## src/rtl/maze_pkg.sv

```systemverilog
// maze_pkg: shared constants for the maze game core.
//   - direction key indices
//   - map count
//   - the two 8x8 wall maps; bit c of row r set means cell (r,c) is a wall
//   - per-map start and terminal cells
//   - wall_row(): wall bits of one row of the selected map
package maze_pkg;

  localparam int NUM_DIRS    = 4;
  localparam int DIR_ROW_INC = 0;
  localparam int DIR_ROW_DEC = 1;
  localparam int DIR_COL_DEC = 2;
  localparam int DIR_COL_INC = 3;

  localparam int NUM_MAPS = 2;

  localparam logic [7:0] MAP0 [0:7] = '{
    8'b0001_1110,
    8'b0100_0010,
    8'b0101_0100,
    8'b0001_0001,
    8'b0110_0100,
    8'b0000_1010,
    8'b0100_0000,
    8'b0001_0000
  };

  localparam logic [7:0] MAP1 [0:7] = '{
    8'b1000_0001,
    8'b0011_1100,
    8'b1000_0010,
    8'b1010_0000,
    8'b1000_1000,
    8'b1011_0000,
    8'b1000_0110,
    8'b1000_0001
  };

  localparam logic [2:0] START_ROW [0:1] = '{3'd6, 3'd7};
  localparam logic [2:0] START_COL [0:1] = '{3'd7, 3'd6};
  localparam logic [2:0] TERM_ROW  [0:1] = '{3'd0, 3'd1};
  localparam logic [2:0] TERM_COL  [0:1] = '{3'd0, 3'd7};

  function automatic logic [7:0] wall_row(input logic map_id, input logic [2:0] r);
    return map_id ? MAP1[r] : MAP0[r];
  endfunction

endpackage

```

## src/rtl/key_debounce.sv

```systemverilog
// key_debounce: single-key debouncer with press pulse.
//   clk   system clock
//   rst   synchronous reset, active-low
//   key   raw key, active-high
//   press one-cycle pulse on the rising edge of the debounced level
// The debounced level rises once DEB_CNT consecutive high samples have been
// seen and drops in the same cycle the raw key reads 0.
module key_debounce #(
  parameter int DEB_CNT = 4194303
) (
  input  logic clk,
  input  logic rst,
  input  logic key,
  output logic press
);

  localparam int CNT_W = (DEB_CNT > 1) ? $clog2(DEB_CNT) : 1;
  localparam logic [CNT_W-1:0] CNT_LOAD = CNT_W'(DEB_CNT - 1);

  logic [CNT_W-1:0] cnt_q;
  logic             lvl_q;
  logic             lvl_d_q;
  logic             level;

  // gating with the raw key makes a release visible without a cycle of lag
  assign level = lvl_q & key;
  assign press = level & ~lvl_d_q;

  always_ff @(posedge clk) begin
    if (!rst) begin
      cnt_q   <= CNT_LOAD;
      lvl_q   <= 1'b0;
      lvl_d_q <= 1'b0;
    end else begin
      lvl_d_q <= level;
      if (!key) begin
        cnt_q <= CNT_LOAD;
        lvl_q <= 1'b0;
      end else if (cnt_q == '0) begin
        lvl_q <= 1'b1;
      end else begin
        cnt_q <= cnt_q - 1'b1;
      end
    end
  end

endmodule

```

## src/rtl/maze_engine.sv

```systemverilog
// maze_engine: maze game core driving a row-scanned red/green dot matrix.
//   clk        system clock
//   rst        synchronous reset, active-low
//   start      raw start key; a press loads the map chosen by map_sel
//   map_sel    map choice, sampled on a start press
//   direction  raw move keys: [0] row+1, [1] row-1, [2] col-1, [3] col+1
//   row        active-low one-hot row strobe, bits >= GRID held 1
//   g_col      green columns (player, terminal)
//   r_col      red columns (walls, terminal)
//   pos_row/pos_col  player cell
//   steps      accepted moves since start, saturating
//   win        player has reached the terminal cell
// Build option: MAZE_BLINK_EN blinks the player (and the whole green plane
// after a win), toggling every 256 scan ticks.
module maze_engine
  import maze_pkg::*;
#(
  parameter int GRID     = 8,
  parameter int SCAN_DIV = 50000,
  parameter int DEB_CNT  = 4194303,
  parameter int STEP_W   = 8
) (
  input  logic                      clk,
  input  logic                      rst,
  input  logic                      start,
  input  logic                      map_sel,
  input  logic [3:0]                direction,
  output logic [7:0]                row,
  output logic [7:0]                g_col,
  output logic [7:0]                r_col,
  output logic [$clog2(GRID)-1:0]   pos_row,
  output logic [$clog2(GRID)-1:0]   pos_col,
  output logic [STEP_W-1:0]         steps,
  output logic                      win
);

  localparam int CW = $clog2(GRID);
  localparam logic [CW-1:0] LAST = CW'(GRID - 1);
  localparam logic [7:0] COL_MASK = 8'((9'd1 << GRID) - 9'd1);
  localparam int DIV_W = (SCAN_DIV > 1) ? $clog2(SCAN_DIV) : 1;
  localparam logic [DIV_W-1:0] DIV_LOAD = DIV_W'(SCAN_DIV - 1);

  logic [3:0]        dir_press;
  logic              start_press;

  logic              map_q;
  logic [CW-1:0]     pos_row_q, pos_col_q;
  logic [STEP_W-1:0] steps_q;
  logic              win_q;

  logic [DIV_W-1:0]  scan_div_q;
  logic [CW-1:0]     scan_idx_q;
  logic [7:0]        row_q, g_q, r_q;

  genvar k;
  generate
    for (k = 0; k < NUM_DIRS; k++) begin : g_dir_deb
      key_debounce #(.DEB_CNT(DEB_CNT)) u_deb (
        .clk   (clk),
        .rst   (rst),
        .key   (direction[k]),
        .press (dir_press[k])
      );
    end
  endgenerate

  key_debounce #(.DEB_CNT(DEB_CNT)) u_deb_start (
    .clk   (clk),
    .rst   (rst),
    .key   (start),
    .press (start_press)
  );

  // ---------------- move evaluation ----------------
  logic          mv_req, mv_off, mv_ok, at_term;
  logic [CW-1:0] t_row, t_col;
  logic [7:0]    t_walls;

  always_comb begin
    mv_req = (|dir_press) & ~win_q & ~start_press;
    mv_off = 1'b0;
    t_row  = pos_row_q;
    t_col  = pos_col_q;
    if (dir_press[DIR_ROW_INC]) begin
      if (pos_row_q == LAST) mv_off = 1'b1;
      else                   t_row  = pos_row_q + 1'b1;
    end else if (dir_press[DIR_ROW_DEC]) begin
      if (pos_row_q == '0)   mv_off = 1'b1;
      else                   t_row  = pos_row_q - 1'b1;
    end else if (dir_press[DIR_COL_DEC]) begin
      if (pos_col_q == '0)   mv_off = 1'b1;
      else                   t_col  = pos_col_q - 1'b1;
    end else if (dir_press[DIR_COL_INC]) begin
      if (pos_col_q == LAST) mv_off = 1'b1;
      else                   t_col  = pos_col_q + 1'b1;
    end
    t_walls = wall_row(map_q, 3'(t_row)) & COL_MASK;
    mv_ok   = mv_req & ~mv_off & ~t_walls[3'(t_col)];
    at_term = (pos_row_q == CW'(TERM_ROW[map_q])) &&
              (pos_col_q == CW'(TERM_COL[map_q]));
  end

  always_ff @(posedge clk) begin
    if (!rst) begin
      map_q     <= 1'b0;
      pos_row_q <= CW'(START_ROW[0]);
      pos_col_q <= CW'(START_COL[0]);
      steps_q   <= '0;
      win_q     <= 1'b0;
    end else if (start_press) begin
      map_q     <= map_sel;
      pos_row_q <= CW'(START_ROW[map_sel]);
      pos_col_q <= CW'(START_COL[map_sel]);
      steps_q   <= '0;
      win_q     <= 1'b0;
    end else begin
      if (mv_ok) begin
        pos_row_q <= t_row;
        pos_col_q <= t_col;
        if (steps_q != '1) steps_q <= steps_q + 1'b1;
      end
      if (!win_q && at_term) win_q <= 1'b1;
    end
  end

  // ---------------- display scan ----------------
  logic          scan_tick;
  logic [CW-1:0] nxt_idx;
  logic [7:0]    term_bits, player_bits, row_nxt, red_nxt, green_nxt;
  logic          blink_on;

`ifdef MAZE_BLINK_EN
  logic [7:0] blink_cnt_q;
  logic       blink_q;

  always_ff @(posedge clk) begin
    if (!rst) begin
      blink_cnt_q <= 8'hFF;
      blink_q     <= 1'b1;
    end else if (scan_tick) begin
      if (blink_cnt_q == 8'h00) begin
        blink_cnt_q <= 8'hFF;
        blink_q     <= ~blink_q;
      end else begin
        blink_cnt_q <= blink_cnt_q - 1'b1;
      end
    end
  end

  assign blink_on = blink_q;
`else
  assign blink_on = 1'b1;
`endif

  always_comb begin
    scan_tick   = (scan_div_q == '0);
    nxt_idx     = (scan_idx_q == LAST) ? '0 : scan_idx_q + 1'b1;
    term_bits   = (CW'(TERM_ROW[map_q]) == nxt_idx) ? (8'd1 << TERM_COL[map_q]) : 8'd0;
    player_bits = (pos_row_q == nxt_idx) ? (8'd1 << pos_col_q) : 8'd0;
    row_nxt     = ~(8'd1 << nxt_idx);
    red_nxt     = (wall_row(map_q, 3'(nxt_idx)) & COL_MASK) | term_bits;
    // after a win the blink gates the whole green plane, otherwise only the player
    if (win_q) green_nxt = (player_bits | term_bits) & {8{blink_on}};
    else       green_nxt = term_bits | (player_bits & {8{blink_on}});
  end

  always_ff @(posedge clk) begin
    if (!rst) begin
      scan_div_q <= '0;
      scan_idx_q <= '0;
      row_q      <= 8'hFF;
      g_q        <= 8'h00;
      r_q        <= 8'h00;
    end else if (scan_tick) begin
      scan_div_q <= DIV_LOAD;
      scan_idx_q <= nxt_idx;
      row_q      <= row_nxt;
      g_q        <= green_nxt;
      r_q        <= red_nxt;
    end else begin
      scan_div_q <= scan_div_q - 1'b1;
    end
  end

  assign row     = row_q;
  assign g_col   = g_q;
  assign r_col   = r_q;
  assign pos_row = pos_row_q;
  assign pos_col = pos_col_q;
  assign steps   = steps_q;
  assign win     = win_q;

endmodule

```

## config.mk

```make
export PLATFORM = ihp-sg13g2
export DESIGN_NAME = maze_engine
export DESIGN_NICKNAME = d
export VERILOG_FILES = /design/src/rtl/maze_pkg.sv /design/src/rtl/key_debounce.sv /design/src/rtl/maze_engine.sv
export SDC_FILE = /design/constraint.sdc
export NUM_CORES = 1
export LEC_CHECK = 0
export BUFFER_PORTS_ARGS = -buffer_cell sg13g2_buf_2
export CORE_ASPECT_RATIO = 2
export CORE_MARGIN = 20
export CORE_UTILIZATION = 50
export DETAILED_ROUTE_END_ITERATION = 6
export PLACE_DENSITY = 0.74
export SETUP_SLACK_MARGIN = 0.15
export SYNTH_ARGS = -nofsm -noshare
export SYNTH_HDL_FRONTEND = slang
export SYNTH_SLANG_ARGS = --single-unit
```

## constraint.sdc

```tcl
create_clock -name clk -period 2.3 [get_ports clk]
set_clock_uncertainty 0.2 [all_clocks]
set_input_delay 0.23 -clock clk [delete_from_list [all_inputs] [get_ports clk]]
set_output_delay 0.23 -clock clk [all_outputs]
set_load 0.05 [all_outputs]
```

## ihp-sg13g2_excerpts/config.mk

```make
# From ihp-sg13g2/config.mk (excerpt)
# The design's config.mk overrides what is set with ?=.
export DONT_USE_CELLS += \
sg13g2_lgcp_1 \
sg13g2_sighold \
sg13g2_slgcp_1 \
sg13g2_dfrbp_2
export IO_PLACER_V ?= Metal2
export IO_PLACER_H ?= Metal3
export CORE_MARGIN ?= 17.5
export PLACE_DENSITY ?= 0.65
export MIN_ROUTING_LAYER    ?= Metal2
export MAX_ROUTING_LAYER    ?= Metal5
```

## ihp-sg13g2_excerpts/tech.lef

```lef
# From ihp-sg13g2/lef/sg13g2_tech.lef (excerpt)
LAYER Metal2
  TYPE ROUTING ;
  DIRECTION VERTICAL ;
  PITCH 0.48 ;
  WIDTH 0.20 ;
END Metal2
LAYER Metal3
  TYPE ROUTING ;
  DIRECTION HORIZONTAL ;
  PITCH 0.42 ;
  WIDTH 0.20 ;
END Metal3
LAYER Metal4
  TYPE ROUTING ;
  DIRECTION VERTICAL ;
  PITCH 0.48 ;
  WIDTH 0.20 ;
END Metal4
LAYER Metal5
  TYPE ROUTING ;
  DIRECTION HORIZONTAL ;
  PITCH 0.42 ;
  WIDTH 0.20 ;
END Metal5
# From ihp-sg13g2/lef/sg13g2_stdcell.lef (excerpt)
SITE CoreSite
  CLASS CORE ;
  SIZE 0.48 BY 3.78 ;
END CoreSite
```

## ihp-sg13g2_excerpts/setRC.tcl

```tcl
# From ihp-sg13g2/setRC.tcl (excerpt)
# Resistance in kohm and capacitance in pF, per um of wire. Final timing uses extracted values instead.
set_layer_rc -layer Metal2 -resistance 2.53519E-03 -capacitance 1.69121E-04
set_layer_rc -layer Metal3 -resistance 1.54329E-03 -capacitance 1.82832E-04
set_layer_rc -layer Metal4 -resistance 6.31424E-04 -capacitance 1.66454E-04
set_layer_rc -layer Metal5 -resistance 6.84051E-04 -capacitance 8.57431E-05
set_wire_rc -signal -resistance 2.07259E-03 -capacitance 1.73072E-04
set_wire_rc -clock -resistance 2.48603E-03 -capacitance 1.44812E-04
```

## ihp-sg13g2_excerpts/cells.lib

```liberty
/* Excerpt of the cell library that the flow read, with its values unchanged. It holds, for a
   selection of cell families, the type with the most total area after synthesis of the first run.
   Some cells of the worst setup path after synthesis of the first run are included. Some of that
   path's arcs have their delay table, in full. Where several tables fit an arc's edges, the slowest
   sets its delay; tables that set no delay on this path are left out. The other tables are samples,
   cut to their first index points. Other cells, attributes and tables are omitted. */
/* ihp-sg13g2/lib/sg13g2_stdcell_typ_1p20V_25C.lib */
library (sg13g2_stdcell_typ_1p20V_25C) {
  delay_model : table_lookup;
  capacitive_load_unit (1,pf);
  leakage_power_unit : "1pW";
  time_unit : "1ns";
  voltage_unit : "1V";
  nom_temperature : 25;
  nom_voltage : 1.2;
  operating_conditions (sg13g2_stdcell_typ_1p20V_25C) {
    process : 1;
    temperature : 25;
    voltage : 1.2;
  }
  power_lut_template (POWER_7x7ds1) {
    variable_1 : input_transition_time;
    variable_2 : total_output_net_capacitance;
  }
  lu_table_template (TIMING_DELAY_7x7ds1) {
    variable_1 : input_net_transition;
    variable_2 : total_output_net_capacitance;
  }
  power_lut_template (passive_POWER_7x1ds1) {
    variable_1 : input_transition_time;
  }
  cell (sg13g2_a221oi_1) {
    area : 14.5152;
    pin (Y) {
      direction : "output";
      function : "!((A1*A2)+(B1*B2)+C1)";
      timing () {
        related_pin : "A1";
        timing_sense : negative_unate;
        timing_type : combinational;
        when : "(A2 * B1 * !B2 * !C1)";
        cell_rise (TIMING_DELAY_7x7ds1) {
          index_1 ("0.0186, 0.0966, 0.174, 0.3294, 0.6408, 1.263, 2.5074");
          index_2 ("0.001, 0.0234, 0.039, 0.0648, 0.108, 0.18, 0.3");
          values ( \
            "0.10679, 0.30735, 0.444921, 0.671691, 1.05128, 1.68375, 2.7378", \
            "0.135137, 0.3378, 0.475713, 0.703604, 1.08316, 1.71695, 2.77014", \
            "0.154811, 0.360753, 0.498959, 0.72667, 1.1073, 1.73988, 2.79421", \
            "0.183059, 0.401952, 0.541986, 0.770378, 1.15091, 1.784, 2.83895", \
            "0.219355, 0.471195, 0.61993, 0.854234, 1.2376, 1.87153, 2.92674", \
            "0.256057, 0.574737, 0.74316, 0.998888, 1.39894, 2.04265, 3.09675", \
            "0.29415, 0.717137, 0.92849, 1.22462, 1.67253, 2.3567, 3.43885" \
          );
        }
      }
    }
    pin (A1) {
      direction : "input";
      capacitance : 0.00296655;
      rise_capacitance : 0.00294125;
      fall_capacitance : 0.00299185;
    }
    pin (A2) {
      direction : "input";
      capacitance : 0.00300247;
      rise_capacitance : 0.00305076;
      fall_capacitance : 0.00295419;
    }
    pin (B1) {
      direction : "input";
      capacitance : 0.00292453;
      rise_capacitance : 0.00291621;
      fall_capacitance : 0.00293285;
    }
    pin (B2) {
      direction : "input";
      capacitance : 0.00302059;
      rise_capacitance : 0.00308525;
      fall_capacitance : 0.00295594;
    }
    pin (C1) {
      direction : "input";
      capacitance : 0.0028559;
      rise_capacitance : 0.00293337;
      fall_capacitance : 0.00277843;
    }
  }
  cell (sg13g2_buf_1) {
    area : 7.2576;
    pin (X) {
      direction : "output";
      function : "A";
      timing () {
        related_pin : "A";
        timing_sense : positive_unate;
        timing_type : combinational;
        cell_rise (TIMING_DELAY_7x7ds1) {
          index_1 ("0.0186, 0.0966, 0.174, 0.3294, 0.6408, 1.263, 2.5074");
          index_2 ("0.001, 0.0234, 0.039, 0.0648, 0.108, 0.18, 0.3");
          values ( \
            "0.0497009, 0.115315, 0.158891, 0.230819, 0.350969, 0.551218, 0.884669", \
            "0.0829743, 0.149228, 0.192875, 0.26469, 0.385024, 0.585176, 0.91895", \
            "0.103788, 0.170779, 0.214343, 0.286279, 0.406452, 0.606907, 0.940268", \
            "0.132908, 0.202704, 0.246186, 0.317797, 0.437829, 0.63809, 0.971759", \
            "0.172056, 0.249008, 0.292117, 0.363637, 0.483223, 0.683356, 1.01661", \
            "0.224761, 0.315172, 0.358203, 0.429152, 0.5489, 0.747993, 1.08054", \
            "0.295565, 0.406667, 0.45348, 0.525325, 0.64542, 0.845755, 1.1786" \
          );
        }
      }
    }
    pin (A) {
      direction : "input";
      capacitance : 0.00226339;
      rise_capacitance : 0.00229273;
      fall_capacitance : 0.00223405;
    }
  }
  cell (sg13g2_dfrbpq_1) {
    area : 48.9888;
    cell_leakage_power : 510.516;
    pin (Q) {
      direction : "output";
      function : "IQ";
    }
    pin (CLK) {
      direction : "input";
      capacitance : 0.00276968;
      rise_capacitance : 0.00296935;
      fall_capacitance : 0.00253673;
      internal_power () {
        rise_power (passive_POWER_7x1ds1) {
          index_1 ("0.0186, 0.0966, 0.174");
          values ( \
            "0.0110468, 0.0106605, 0.0106869" \
          );
        }
      }
    }
    pin (D) {
      direction : "input";
      capacitance : 0.00141962;
      rise_capacitance : 0.00140953;
      fall_capacitance : 0.00142972;
    }
    pin (RESET_B) {
      direction : "input";
      capacitance : 0.00508666;
      rise_capacitance : 0.00509659;
      fall_capacitance : 0.00507838;
    }
    ff (IQ,IQN) {
      clear : "RESET_B'";
      clocked_on : "CLK";
      next_state : "D";
    }
  }
  cell (sg13g2_nand2_1) {
    area : 7.2576;
    cell_leakage_power : 81.2456;
    pin (Y) {
      direction : "output";
      function : "!(A*B)";
    }
    pin (A) {
      direction : "input";
      capacitance : 0.00288593;
      rise_capacitance : 0.00292764;
      fall_capacitance : 0.00284422;
    }
    pin (B) {
      direction : "input";
      capacitance : 0.00297812;
      rise_capacitance : 0.00309603;
      fall_capacitance : 0.0028602;
    }
  }
  cell (sg13g2_nor2_1) {
    area : 7.2576;
    cell_leakage_power : 82.9235;
    pin (Y) {
      direction : "output";
      function : "!(A+B)";
    }
    pin (A) {
      direction : "input";
      capacitance : 0.00304068;
      rise_capacitance : 0.00301218;
      fall_capacitance : 0.00306918;
    }
    pin (B) {
      direction : "input";
      capacitance : 0.00291906;
      rise_capacitance : 0.00299277;
      fall_capacitance : 0.00284534;
    }
  }
  cell (sg13g2_o21ai_1) {
    area : 9.072;
    cell_leakage_power : 126.64;
    pin (Y) {
      direction : "output";
      function : "!((A1+A2)*B1)";
      internal_power () {
        related_pin : "B1";
        rise_power (POWER_7x7ds1) {
          index_1 ("0.0186, 0.0966, 0.174");
          index_2 ("0.001, 0.0234");
          values ( \
            "0.00172614, 0.00224959", \
            "0.00156982, 0.00200902", \
            "0.00172095, 0.00186158" \
          );
        }
      }
    }
    pin (A1) {
      direction : "input";
      capacitance : 0.00337155;
      rise_capacitance : 0.00346418;
      fall_capacitance : 0.00327892;
    }
    pin (A2) {
      direction : "input";
      capacitance : 0.0033406;
      rise_capacitance : 0.00352754;
      fall_capacitance : 0.00315366;
    }
    pin (B1) {
      direction : "input";
      capacitance : 0.00320963;
      rise_capacitance : 0.00329962;
      fall_capacitance : 0.00311964;
    }
  }
  cell (sg13g2_xnor2_1) {
    area : 14.5152;
    cell_leakage_power : 194.767;
    pin (Y) {
      direction : "output";
      function : "!(A^B)";
    }
    pin (A) {
      direction : "input";
      capacitance : 0.00562179;
      rise_capacitance : 0.00565498;
      fall_capacitance : 0.0055886;
    }
    pin (B) {
      direction : "input";
      capacitance : 0.00508831;
      rise_capacitance : 0.00510961;
      fall_capacitance : 0.00506701;
    }
  }
}
```

[Use of the excerpt's cells after synthesis of the first run]
Cells by type
  dfrbpq_1: count 179, area 8769.0 um2
  o21ai_1: count 85, area 771.1 um2
  nand2_1: count 100, area 725.8 um2
  nor2_1: count 92, area 667.7 um2
  xnor2_1: count 31, area 450.0 um2
  buf_1: count 44, area 319.3 um2
  a221oi_1: count 12, area 174.2 um2
  types not in the excerpt (32): count 515, area 5495.7 um2
  all cells: count 1058, area 17372.7 um2

[Slew, load and delay along the worst setup path after synthesis of the first run]
Ideal clock, no wire load.
Launch
  kind: reg2reg
  clock arrival at the launching flip-flop: 0.0000 ns
Arcs
  dfrbpq_1: pins CLK->Q, edge in and out rise->rise, input slew 0.0000 ns, output load 0.0523 pF, arc delay 0.2928 ns
  buf_1: pins A->X, edge in and out rise->rise, input slew 0.2189 ns, output load 0.0305 pF, arc delay 0.1999 ns
  o21ai_1: pins A1->Y, edge in and out rise->fall, input slew 0.1336 ns, output load 0.0058 pF, arc delay 0.1045 ns
  a21o_1: pins A2->X, edge in and out fall->fall, input slew 0.0653 ns, output load 0.0030 pF, arc delay 0.1250 ns
  a221oi_1: pins A1->Y, edge in and out fall->rise, input slew 0.0294 ns, output load 0.0039 pF, arc delay 0.1363 ns
  buf_4: pins A->X, edge in and out rise->rise, input slew 0.1184 ns, output load 0.0244 pF, arc delay 0.1405 ns
  mux2_1: pins S->X, edge in and out rise->fall, input slew 0.0452 ns, output load 0.0030 pF, arc delay 0.1558 ns
  a221oi_1: pins A2->Y, edge in and out fall->rise, input slew 0.0357 ns, output load 0.0064 pF, arc delay 0.1734 ns
  o21ai_1: pins B1->Y, edge in and out rise->fall, input slew 0.1504 ns, output load 0.0036 pF, arc delay 0.0737 ns
  buf_4: pins A->X, edge in and out fall->fall, input slew 0.0560 ns, output load 0.0266 pF, arc delay 0.0982 ns
  nor2_1: pins B->Y, edge in and out fall->rise, input slew 0.0361 ns, output load 0.0039 pF, arc delay 0.0578 ns
  buf_4: pins A->X, edge in and out rise->rise, input slew 0.0559 ns, output load 0.0338 pF, arc delay 0.1178 ns
  mux2_1: pins S->X, edge in and out rise->fall, input slew 0.0515 ns, output load 0.0032 pF, arc delay 0.1590 ns
  o21ai_1: pins A2->Y, edge in and out fall->rise, input slew 0.0391 ns, output load 0.0014 pF, arc delay 0.0691 ns
At the end point
  data arrival time: 1.9040 ns
  data required time: 1.9719 ns
  path slack: 0.0680 ns

==> impl_metrics.json, run 1 <==
{
  "yosysSeqAreaShare": 0.5048,
  "crit_required_ns": 2.35,
  "worstHoldPathCells": 1,
  "dieHeight_um": 303.6,
  "final_common_cell": "tiehi",
  "die_area_mm2": 0.05216,
  "synth_top_area_cell": "dfrbpq_1",
  "place_ws_ns": -0.06801,
  "violations": "fanout limit",
  "irDropWorstVdd_mv": 4.222,
  "outcome": "finished, violations left",
  "via_per_inst": 5.587,
  "final_cell_area_mm2": 0.02140,
  "ys_types": 39,
  "synthCells": 1058,
  "clk-insertion-delay-late_ns": 0.38,
  "switching_share": 0.1857,
  "combPwrFrac": 0.094,
  "drv_fanout": 1,
  "final_cell_mix": "tiehi, dfrbpq_1, buf_1",
  "final_core_util": 0.6240,
  "total_power_mw": 8.022,
  "io_buffer_count": 46,
  "critPathMaxFanout": 6,
  "drt_wl_total_um": 28970,
  "cts_made_buffers": 49,
  "hold_viol_final": 0,
  "ys_warn_count": 1,
  "power_density_mw_per_mm2": 374.8,
  "cts_num_sinks": 179,
  "fmax_mhz": 457.5,
  "core_area_mm2": 0.03430,
  "netlist_area_mm2": 0.01737,
  "nets": 1419,
  "startpoint_type": "flop",
  "firstDrtPassIters": 4,
  "tns_ns": 0,
  "worstHoldPathType": "flop to flop",
  "r2r_cells": 13,
  "nWellTaps": 0,
  "die_w_um": 171.8,
  "grt_pass1_wl_um": 46430,
  "antenna_found_initial": 0,
  "cp.arrival_ns": 2.23,
  "relSlewSlack": 0.8785,
  "htree_levels": 5,
  "hold_end": "u_deb_start.lvl_d_q$_SDFF_PN0_",
  "grtUsageTotal": 0.07469,
  "placedInstanceArea_mm2": 0.01909,
  "overflow": 0,
  "min_period_ns": 2.186,
  "synth_ff_type": "dfrbpq_1",
  "synthTopCellsByArea": "dfrbpq_1, o21ai_1, nand2_1",
  "fin_crit_sh": 0.9504,
  "ys_seq_elements": 179,
  "grt_pass1_vias": 7715,
  "grt_max_degree": 17,
  "r2r_end": "steps[5]$_SDFFE_PP0P_",
  "p_int_mw": 6.531,
  "synth.avg_cell_area_um2": 16.42,
  "synthToLayoutAreaGrowth_pct": 23.21,
  "cts.path.max_buffers": 3,
  "synth_top_area_frac": 0.5048,
  "tightest_slew_ns": 0.3047,
  "drive_gt1_frac": 0.1364,
  "leakage_nw": 925.7,
  "clkTransAtPathRegs_ns": 0.03,
  "drv_cap": 0,
  "cts_tree": "done",
  "drv_slew": 0,
  "drt_iter0_markers": 433,
  "min-delay-start": "u_deb_start.lvl_q$_SDFFE_PN0P_",
  "io_pins": 47,
  "rsz0062_at_grt": "yes",
  "gp_congestion": 0.4830,
  "dr_total_vias": 7945,
  "setup_ws_ns": 0.1140,
  "cts_root_buf": "buf_8",
  "r2r_start": "g_dir_deb[3].u_deb.lvl_d_q$_SDFF_PN0_",
  "r2r_slack_ns": 0.11,
  "detailed_place_hpwl_um": 21430,
  "ant_nets": 0,
  "seqPwrFrac": 0.522,
  "antenna_cells": 0,
  "setup_viol": 0,
  "rows": 69,
  "power.share.clock": 0.384,
  "crit_type": "flop to flop",
  "drc": 0,
  "wire_per_inst_um": 20.37,
  "p_switching_mw": 1.490,
  "endpoint_kind": "flop",
  "start_util": 0.5065
}
-- metal layers --
metal   GRT usage  up-vias  wire length, µm
Metal1          -     4308                -
Metal4   0.004408        0             1509
Metal3     0.1011      196            10890
Metal2     0.2035     3441            16580
Metal5          0        -                0
-- final cells by class --
cell class,instances,area (µm²)
fill,1788,12900
sequential,179,8780
multi-input combinational,768,7735
timing repair buffer,203,1843
clock buffer,49,1504
tie,179,1299
inverter,31,172.4
clock inverter,13,70.76
-- cells in the mapped netlist, types with 2 or more instances --
cell        n
mux2_1      9
nand2b_1   46
dfrbpq_1  179
xor2_1     14
nand2_1   100
buf_1      44
buf_4      11
buf_2      14
nor4_2      4
a21oi_1    44
or2_1      20
and3_1      5
nand2b_2    2
nand3_1    51
inv_1      29
nor2b_2     2
nor2_1     92
buf_8       9
inv_2       2
nand3b_1   48
nand4_1    16
a221oi_1   12
and4_1      6
a21o_1     11
nor4_1     22
nor2b_1    33
nor3_1     59
xnor2_1    31
or3_1       7
o21ai_1    85
nor3_2      5
or4_1      11
a22oi_1     4
and2_1     26
-- power groups by stage --
stage                     clock network, mW  registers [mW]  logic, mW
after floorplan                           0            4.28      0.473
after global placement                    0            4.21      0.613
after detailed placement                  0            4.22      0.620
after CTS                              3.12            4.19      0.638
after global routing                   3.26            4.20      0.825
final                                  3.08            4.19      0.752
-- kinds of logic (layout without fill, tap and decap cells) --
kind of cell	count (synthesis)	in the layout	synth area share
and+or+nand+nor	557	557	0.2991
DFF	179	179	0.5048
AOI/OAI and AO/OA	156	156	0.08793
buffers and inverters	110	296	0.05963
xor gates and xnor gates	45	45	0.03760
muxes	10	10	0.01055
other	1	179	0.0004178
-- what timing repair did --
action / 4_1_cts / 5_1_grt
hold buffers: 8 / 0
endpoints found under the hold margin: 18 / 0
setup endpoints to repair: 14 / 52
pin swaps: 13 / 32
gates resized for setup: 10 / 56
setup buffers: 12 / 27
-- sequential cells by signal, indices dropped and copies added, names as in the netlist, 4 cells and up --
signal	flops
g_dir_deb.u_deb.cnt_q	88
u_deb_start.cnt_q	22
g_dir_deb.u_deb.lvl_q	4
g_col	8
r_col	8
g_dir_deb.u_deb.lvl_d_q	4
row	8
steps	8
scan_div_q	16
-- critical path, stage by stage, from the launching register on --
cell and delay [ns]:
dfrbpq_1 0.18, nand3b_1 0.08, buf_4 0.10, o21ai_1 0.08, a21o_1 0.12, a221oi_1 0.16
buf_4 0.16, mux2_1 0.16, a221oi_1 0.19, o21ai_1 0.15, buf_2 0.13, nor3_2 0.12
mux2_1 0.19, nor2_1 0.05
-- per-stage QoR --
step | hold slack, ns | instances
final | 0.08734 | 1422
after global routing | 0.1025 | 1422
after CTS | 0.09157 | 1395
after detailed placement | 0.08517 | 1313
after global placement | 0.08374 | 1313
after floorplan | 0.06602 | 1236
-- how the worst max path moves through the flow --
stage	to	slack, ns	start	cells after the start
2_1_floorplan	pos_row[0]$_SDFFE_PN0P_	0.16	pos_col[1]$_SDFFE_PN1P_	13
6_report	steps[5]$_SDFFE_PP0P_	0.11	g_dir_deb[3].u_deb.lvl_d_q$_SDFF_PN0_	13
4_1_cts	pos_row[2]$_SDFFE_PN1P_	0.12	g_dir_deb[1].u_deb.lvl_d_q$_SDFF_PN0_	13
5_1_grt	steps[5]$_SDFFE_PP0P_	-0.05	g_dir_deb[1].u_deb.lvl_d_q$_SDFF_PN0_	12
3_5_place_dp	steps[6]$_SDFFE_PP0P_	-0.07	direction[3]	13
3_3_place_gp	steps[5]$_SDFFE_PP0P_	-0.04	direction[3]	13
Note: power is estimated with default switching activity, not from simulation.
==> inputs of run 2 (changes only) <==
Settings changed: ABC_AREA from default to 1, CTS_CLUSTER_SIZE from default to 8.
==> impl_metrics.json, run 2 <==
{
  "ys_types": 32,
  "dr_total_vias": 7944,
  "seq_area_mm2": 0.008787,
  "yosys.area_share.xor_xnor": 0.02205,
  "ant_nets": 0,
  "synth_top_area_cell": "dfrbpq_1",
  "grt_pass1_vias": 7208,
  "violations": "fanout limit",
  "grtUsagemetal2": 0.2214,
  "globalRoutemetal3Util": 0.08882,
  "synthMuxAreaShare": 0,
  "seqPwrFrac": 0.531,
  "largestRegisters": "g_dir_deb.u_deb.cnt_q (88), u_deb_start.cnt_q (22), scan_div_q (16)",
  "combPwrFrac": 0.081,
  "cts_tree": "done",
  "final_common_cell": "nand2_1",
  "gp_congestion": 0.4824,
  "cts_made_buffers": 49,
  "drv_cap": 0,
  "grt_pass1_wl_um": 44140,
  "rows": 67,
  "dieHeight_um": 296.6,
  "core_area_mm2": 0.03234,
  "synth_compound_area_frac": 0.1224,
  "power.share.clock": 0.388,
  "outcome": "finished, violations left",
  "nFillCells": 1691,
  "drv_slew": 0,
  "start_util": 0.5089,
  "multiInputGateArea_mm2": 0.006759,
  "drive_gt1_frac": 0.1650,
  "final_cell_mix": "nand2_1, tiehi, dfrbpq_1",
  "cts.path.max_buffers": 3,
  "drv_fanout": 1,
  "ys_warn_count": 1,
  "crit_required_ns": 2.34,
  "top_register": "g_dir_deb.u_deb.cnt_q",
  "place_ws_ns": 0.0007099,
  "yosys.area_share.simple": 0.2481,
  "via_per_inst": 5.328,
  "critPathMaxFanout": 4,
  "io_buffer_count": 46,
  "startpoint_type": "flop",
  "worstHoldPathCells": 1,
  "p_int_mw": 6.428,
  "synth_most_common_cell": "nand2_1",
  "nets": 1488,
  "detailed_place_hpwl_um": 20860,
  "fmax_mhz": 480.2,
  "irDropWorstVdd_mv": 5.342,
  "r2r_cells": 17,
  "io_pins": 47,
  "synth_comb_area_leader": "simple AND/OR/NAND/NOR gates",
  "busiest_layer": "Metal2",
  "hold_viol_final": 0,
  "synthToLayoutAreaGrowth_pct": 27.07,
  "tightest_slew_ns": 0.2537,
  "drc": 0,
  "antenna_found_initial": 0,
  "tns_ns": 0,
  "cts_root_buf": "buf_8",
  "setup_ws_ns": 0.2177,
  "yosysSeqAreaShare": 0.5329,
  "rsz0062_at_grt": "yes",
  "crit_type": "flop to flop",
  "drt_iter0_markers": 341,
  "synth_top_area_frac": 0.5329,
  "die_w_um": 168.3,
  "fin_crit_sh": 0.9053,
  "synthCells": 1106,
  "largest_reg_flops": 88,
  "overflow": 0,
  "switching_share": 0.1860,
  "ys_seq_elements": 179,
  "relSlewSlack": 0.8988,
  "use_metal4": 0.001171,
  "min_period_ns": 2.082,
  "cp.arrival_ns": 2.13,
  "firstDrtPassIters": 4,
  "clk-insertion-delay-late_ns": 0.37,
  "synth_ff_type": "dfrbpq_1",
  "cts_num_sinks": 179,
  "nWellTaps": 0,
  "netlist_area_mm2": 0.01646,
  "grt_max_degree": 17,
  "die_area_mm2": 0.04991,
  "p_switching_mw": 1.469,
  "htree_levels": 5,
  "drt_wl_total_um": 28520,
  "synth.avg_cell_area_um2": 14.88,
  "grtUsageTotal": 0.07391,
  "worstHoldPathType": "flop to flop",
  "synthTopCellsByCount": "nand2_1, dfrbpq_1, inv_1",
  "leakage_nw": 824.8,
  "setup_viol": 0,
  "synthTopCellsByArea": "dfrbpq_1, nand2_1, a21oi_1",
  "wire_per_inst_um": 19.13,
  "antenna_cells": 0,
  "power_density_mw_per_mm2": 377.7,
  "endpoint_kind": "flop",
  "clkTransAtPathRegs_ns": 0.03
}
-- run 2: cell types whose count changed after synthesis, moves of 21 or more --
cell	before	now
inv_1	29	142
nand2_1	100	210
a21oi_1	44	116
nor3_1	59	14
nand3b_1	48	5
nand2b_1	46	20
and2_1	26	3
nor2b_1	33	12
-- run 2: per-stage QoR --
step	hold WS [ns]	cells	util	cell area (µm²)	power (mW)
final	0.07603	1491	0.6467	20910	7.898
after global routing	0.08952	1491	0.6467	20910	8.140
after CTS	0.07732	1429	0.6202	20050	7.887
after detailed placement	0.06815	1356	0.5657	18290	4.796
after global placement	0.06175	1356	0.5657	18290	4.776
after floorplan	0.04898	1284	-	17750	4.633
-- run 2: cell type report --
class,instances,area share
flip-flops and latches,179,0.4202
multi-input cells,739,0.3232
repair buffers,185,0.07957
clock buffers,49,0.07193
tie cells,179,0.06213
inverters,147,0.03957
clock inverters,13,0.003384
-- run 2: path summary, 6_finish.rpt --
| kind | from | to | slack [ns] |
|---|---|---|---|
| worst min register to register | g_dir_deb[2].u_deb.cnt_q[0]$_SDFFE_PN0N_ | g_dir_deb[2].u_deb.cnt_q[0]$_SDFFE_PN0N_ | 0.08 |
| worst max-delay path | g_dir_deb[0].u_deb.cnt_q[1]$_SDFFE_PN1N_ | g_dir_deb[0].u_deb.cnt_q[9]$_SDFFE_PN1N_ | 0.22 |
| worst max register to register | g_dir_deb[0].u_deb.cnt_q[1]$_SDFFE_PN1N_ | g_dir_deb[0].u_deb.cnt_q[9]$_SDFFE_PN1N_ | 0.22 |
| worst min-delay path | g_dir_deb[2].u_deb.cnt_q[0]$_SDFFE_PN0N_ | g_dir_deb[2].u_deb.cnt_q[0]$_SDFFE_PN0N_ | 0.08 |
-- run 2: kinds of logic (layout without fill, tap and decap cells) --
kind of cell           after synthesis  count (layout)
other                                1             179
flip-flops                         179             179
buffers and inverters              187             394
AO/OA/AOI/OAI                      220             220
AND/OR/NAND/NOR                    494             494
XOR/XNOR                            25              25
-- run 2: per-layer routing --
metal   vias up  routed length (µm)
Metal5        -                  27
Metal4        3                1366
Metal3      216                9505
Metal2     3429               17620
Metal1     4296                   -
-- run 2: repair_timing --
action                                  4_1_cts  5_1_grt
pin swaps                                     4       43
resized for setup                            10       96
endpoints found under the setup margin       58      132
hold buffers                                  7        0
hold endpoints to repair                     34        0
gates cloned                                  0        0
setup buffers                                 4       62
-- run 2: critical path: stages, from the launching register on --
cell and delay, ns:
dfrbpq_2 0.20, nor3_2 0.11, nand2_2 0.08, nor2_2 0.10
nand2_2 0.08, nor2_2 0.07, nand2b_2 0.07, nor2_2 0.09
nand2_2 0.08, nor2_2 0.07, nand3_1 0.13, nor2_2 0.10
nand3_1 0.13, nor3_2 0.14, nand2_2 0.12, buf_2 0.12
o21ai_1 0.05, nand2_1 0.06
-- run 2: power by group through the flow --
| stage | clock network, mW | registers, mW | logic, mW |
|---|---|---|---|
| detailed placement | 0 | 4.22 | 0.579 |
| floorplan | 0 | 4.30 | 0.330 |
| global placement | 0 | 4.21 | 0.566 |
| global route | 3.24 | 4.20 | 0.702 |
| CTS | 3.11 | 4.19 | 0.593 |
| finish | 3.07 | 4.19 | 0.640 |
==> inputs of run 3 (changes only) <==
Settings changed: REMOVE_ABC_BUFFERS from default to 1.
==> impl_metrics.json, run 3 (synthesis gave the netlist of run 2 again) <==
{
  "firstDrtPassIters": 4,
  "critical_path.slowest_cell": "dfrbpq_2",
  "start_util": 0.5089,
  "clk-insertion-delay-late_ns": 0.38,
  "nWellTaps": 0,
  "drc": 0,
  "overflow": 0,
  "irDropWorstVdd_mv": 9.072,
  "outcome": "finished, violations left",
  "cts_num_sinks": 179,
  "wire_per_inst_um": 18.98,
  "leakage_nw": 821.7,
  "via_per_inst": 5.309,
  "core_area_mm2": 0.03234,
  "drt_wl_total_um": 28290,
  "grtUsageTotal": 0.07413,
  "cts_root_buf": "buf_8",
  "path_cells": "nor3_2, nand2_2, nor2_2, nand2_2, nor2_2, nand2b_2, nor2_2, nand2_2, nor2_2, nand3_1, nor2_2, nand3_1, nor3_2, nand2_2, buf_4, o21ai_1, nand2_1",
  "cp.arrival_ns": 2.17,
  "worstHoldPathType": "flop to flop",
  "die_w_um": 168.3,
  "drt_iter0_markers": 430,
  "wirelength_metal2_um": 17150,
  "power_density_mw_per_mm2": 379.2,
  "antenna_cells": 0,
  "cts.path.max_buffers": 3,
  "largest_reg_flops": 88,
  "drv_cap": 0,
  "wl_metal4_um": 1102,
  "crit_top_cell": "nor2_2",
  "endpoint_kind": "flop",
  "dr_total_vias": 7916,
  "cts_tree": "done",
  "crit_required_ns": 2.35,
  "dr_wl_metal3_um": 10040,
  "ant_nets": 0,
  "total_power_mw": 7.967,
  "nets": 1488,
  "tightest_slew_ns": 0.3075,
  "hold_viol_final": 0,
  "clkTransAtPathRegs_ns": 0.03,
  "critPathMaxFanout": 6,
  "startpoint_type": "flop",
  "fin_crit_sh": 0.9192,
  "final_cell_mix": "nand2_1, tiehi, dfrbpq_1",
  "rsz0062_at_grt": "yes",
  "fmax_mhz": 473.0,
  "detailed_place_hpwl_um": 20560,
  "cts_made_buffers": 49,
  "final_common_cell": "nand2_1",
  "grt_pass1_wl_um": 44180,
  "synthToLayoutAreaGrowth_pct": 27.67,
  "setup_viol": 0,
  "tns_ns": 0,
  "gp_congestion": 0.5003,
  "largestRegisters": "g_dir_deb.u_deb.cnt_q (88), u_deb_start.cnt_q (22), scan_div_q (16)",
  "io_pins": 47,
  "drv_slew": 0,
  "crit_type": "flop to flop",
  "min_period_ns": 2.114,
  "drive_gt1_frac": 0.1643,
  "worst_path_largest_cell_delay_ns": 0.19,
  "grt_pass1_vias": 7346,
  "die_area_mm2": 0.04991,
  "dieHeight_um": 296.6,
  "violations": "fanout limit",
  "critPathTopFamily": "simple AND/OR/NAND/NOR gates",
  "crit_buf_inv": 1,
  "drv_fanout": 1,
  "io_buffer_count": 46,
  "htree_levels": 5,
  "antenna_found_initial": 0,
  "top_register": "g_dir_deb.u_deb.cnt_q",
  "rows": 67,
  "grt_max_degree": 17,
  "relSlewSlack": 0.8773
}
==> run 3: cell types whose count changed in the layout (fill, tap and decap cells not counted), moves of 3 or more <==
cell | before | now
buf_1 | 108 | 105
buf_4 | 8 | 4
buf_8 | 39 | 42
dlygate4sd3_1 | 7 | 10
==> run 3: per-stage QoR <==
stage | instances | cell area (µm²) | util | hold WS (ns) | setup slack, ns
after floorplan | 1244 | 17350 | - | 0.04898 | -0.4375
after global placement | 1350 | 18260 | 0.5648 | 0.06203 | 0.05748
after detailed placement | 1350 | 18260 | 0.5648 | 0.06651 | 0.02306
after CTS | 1426 | 20090 | 0.6212 | 0.07461 | 0.1467
after global routing | 1491 | 21010 | 0.6498 | 0.08481 | -0.001656
final | 1491 | 21010 | 0.6498 | 0.07157 | 0.1857
==> run 3: path summary, 6_finish.rpt <==
check | startpoint | cells past startpoint | slack, ns | endpoint
worst min-delay path | u_deb_start.cnt_q[0]$_SDFFE_PN0N_ | 1 | 0.07 | u_deb_start.cnt_q[0]$_SDFFE_PN0N_
worst max-delay path | g_dir_deb[0].u_deb.cnt_q[1]$_SDFFE_PN1N_ | 17 | 0.19 | g_dir_deb[0].u_deb.cnt_q[9]$_SDFFE_PN1N_
worst min register to register | u_deb_start.cnt_q[0]$_SDFFE_PN0N_ | 1 | 0.07 | u_deb_start.cnt_q[0]$_SDFFE_PN0N_
worst max register to register | g_dir_deb[0].u_deb.cnt_q[1]$_SDFFE_PN1N_ | 17 | 0.19 | g_dir_deb[0].u_deb.cnt_q[9]$_SDFFE_PN1N_
==> run 3: timing repair <==
action	4_1_cts	5_1_grt
setup buffers	4	65
resized for setup	15	96
hold endpoints to repair	20	0
hold buffers	10	0
endpoints found under the setup margin	86	137
pin swaps	3	53
==> run 3: area by class of cell <==
type | instances | area (µm²)
Clock buffer | 49 | 1504
Clock inverter | 13 | 70.76
Fill cell | 1661 | 11330
Inverter | 147 | 838.3
Multi-Input combinational cell | 739 | 6766
Sequential cell | 179 | 8784
Tie cell | 179 | 1299
Timing Repair Buffer | 185 | 1749
==> run 3: worst register-to-register path, stage delays in order (launching register included) <==
cell	delay (ns)
dfrbpq_2	0.19
nor3_2	0.13
nand2_2	0.09
nor2_2	0.09
nand2_2	0.08
nor2_2	0.08
nand2b_2	0.06
nor2_2	0.09
nand2_2	0.08
nor2_2	0.07
nand3_1	0.13
nor2_2	0.08
nand3_1	0.13
nor3_2	0.13
nand2_2	0.13
buf_4	0.12
o21ai_1	0.05
nand2_1	0.06
==> run 3: power by group <==
part	switching [mW]	internal [mW]
Clock	0.996	2.08
Combinational	0.444	0.258
Sequential	0.0585	4.13
Total	1.50	6.47
==> run 3: layer usage <==
layer	global-route usage	vias up	share of wire
Metal4	0.001441	2	0.039
Metal3	0.09516	216	0.35
Metal2	0.2139	3404	0.61
Metal1	-	4294	-
Metal5	0	-	0.000035
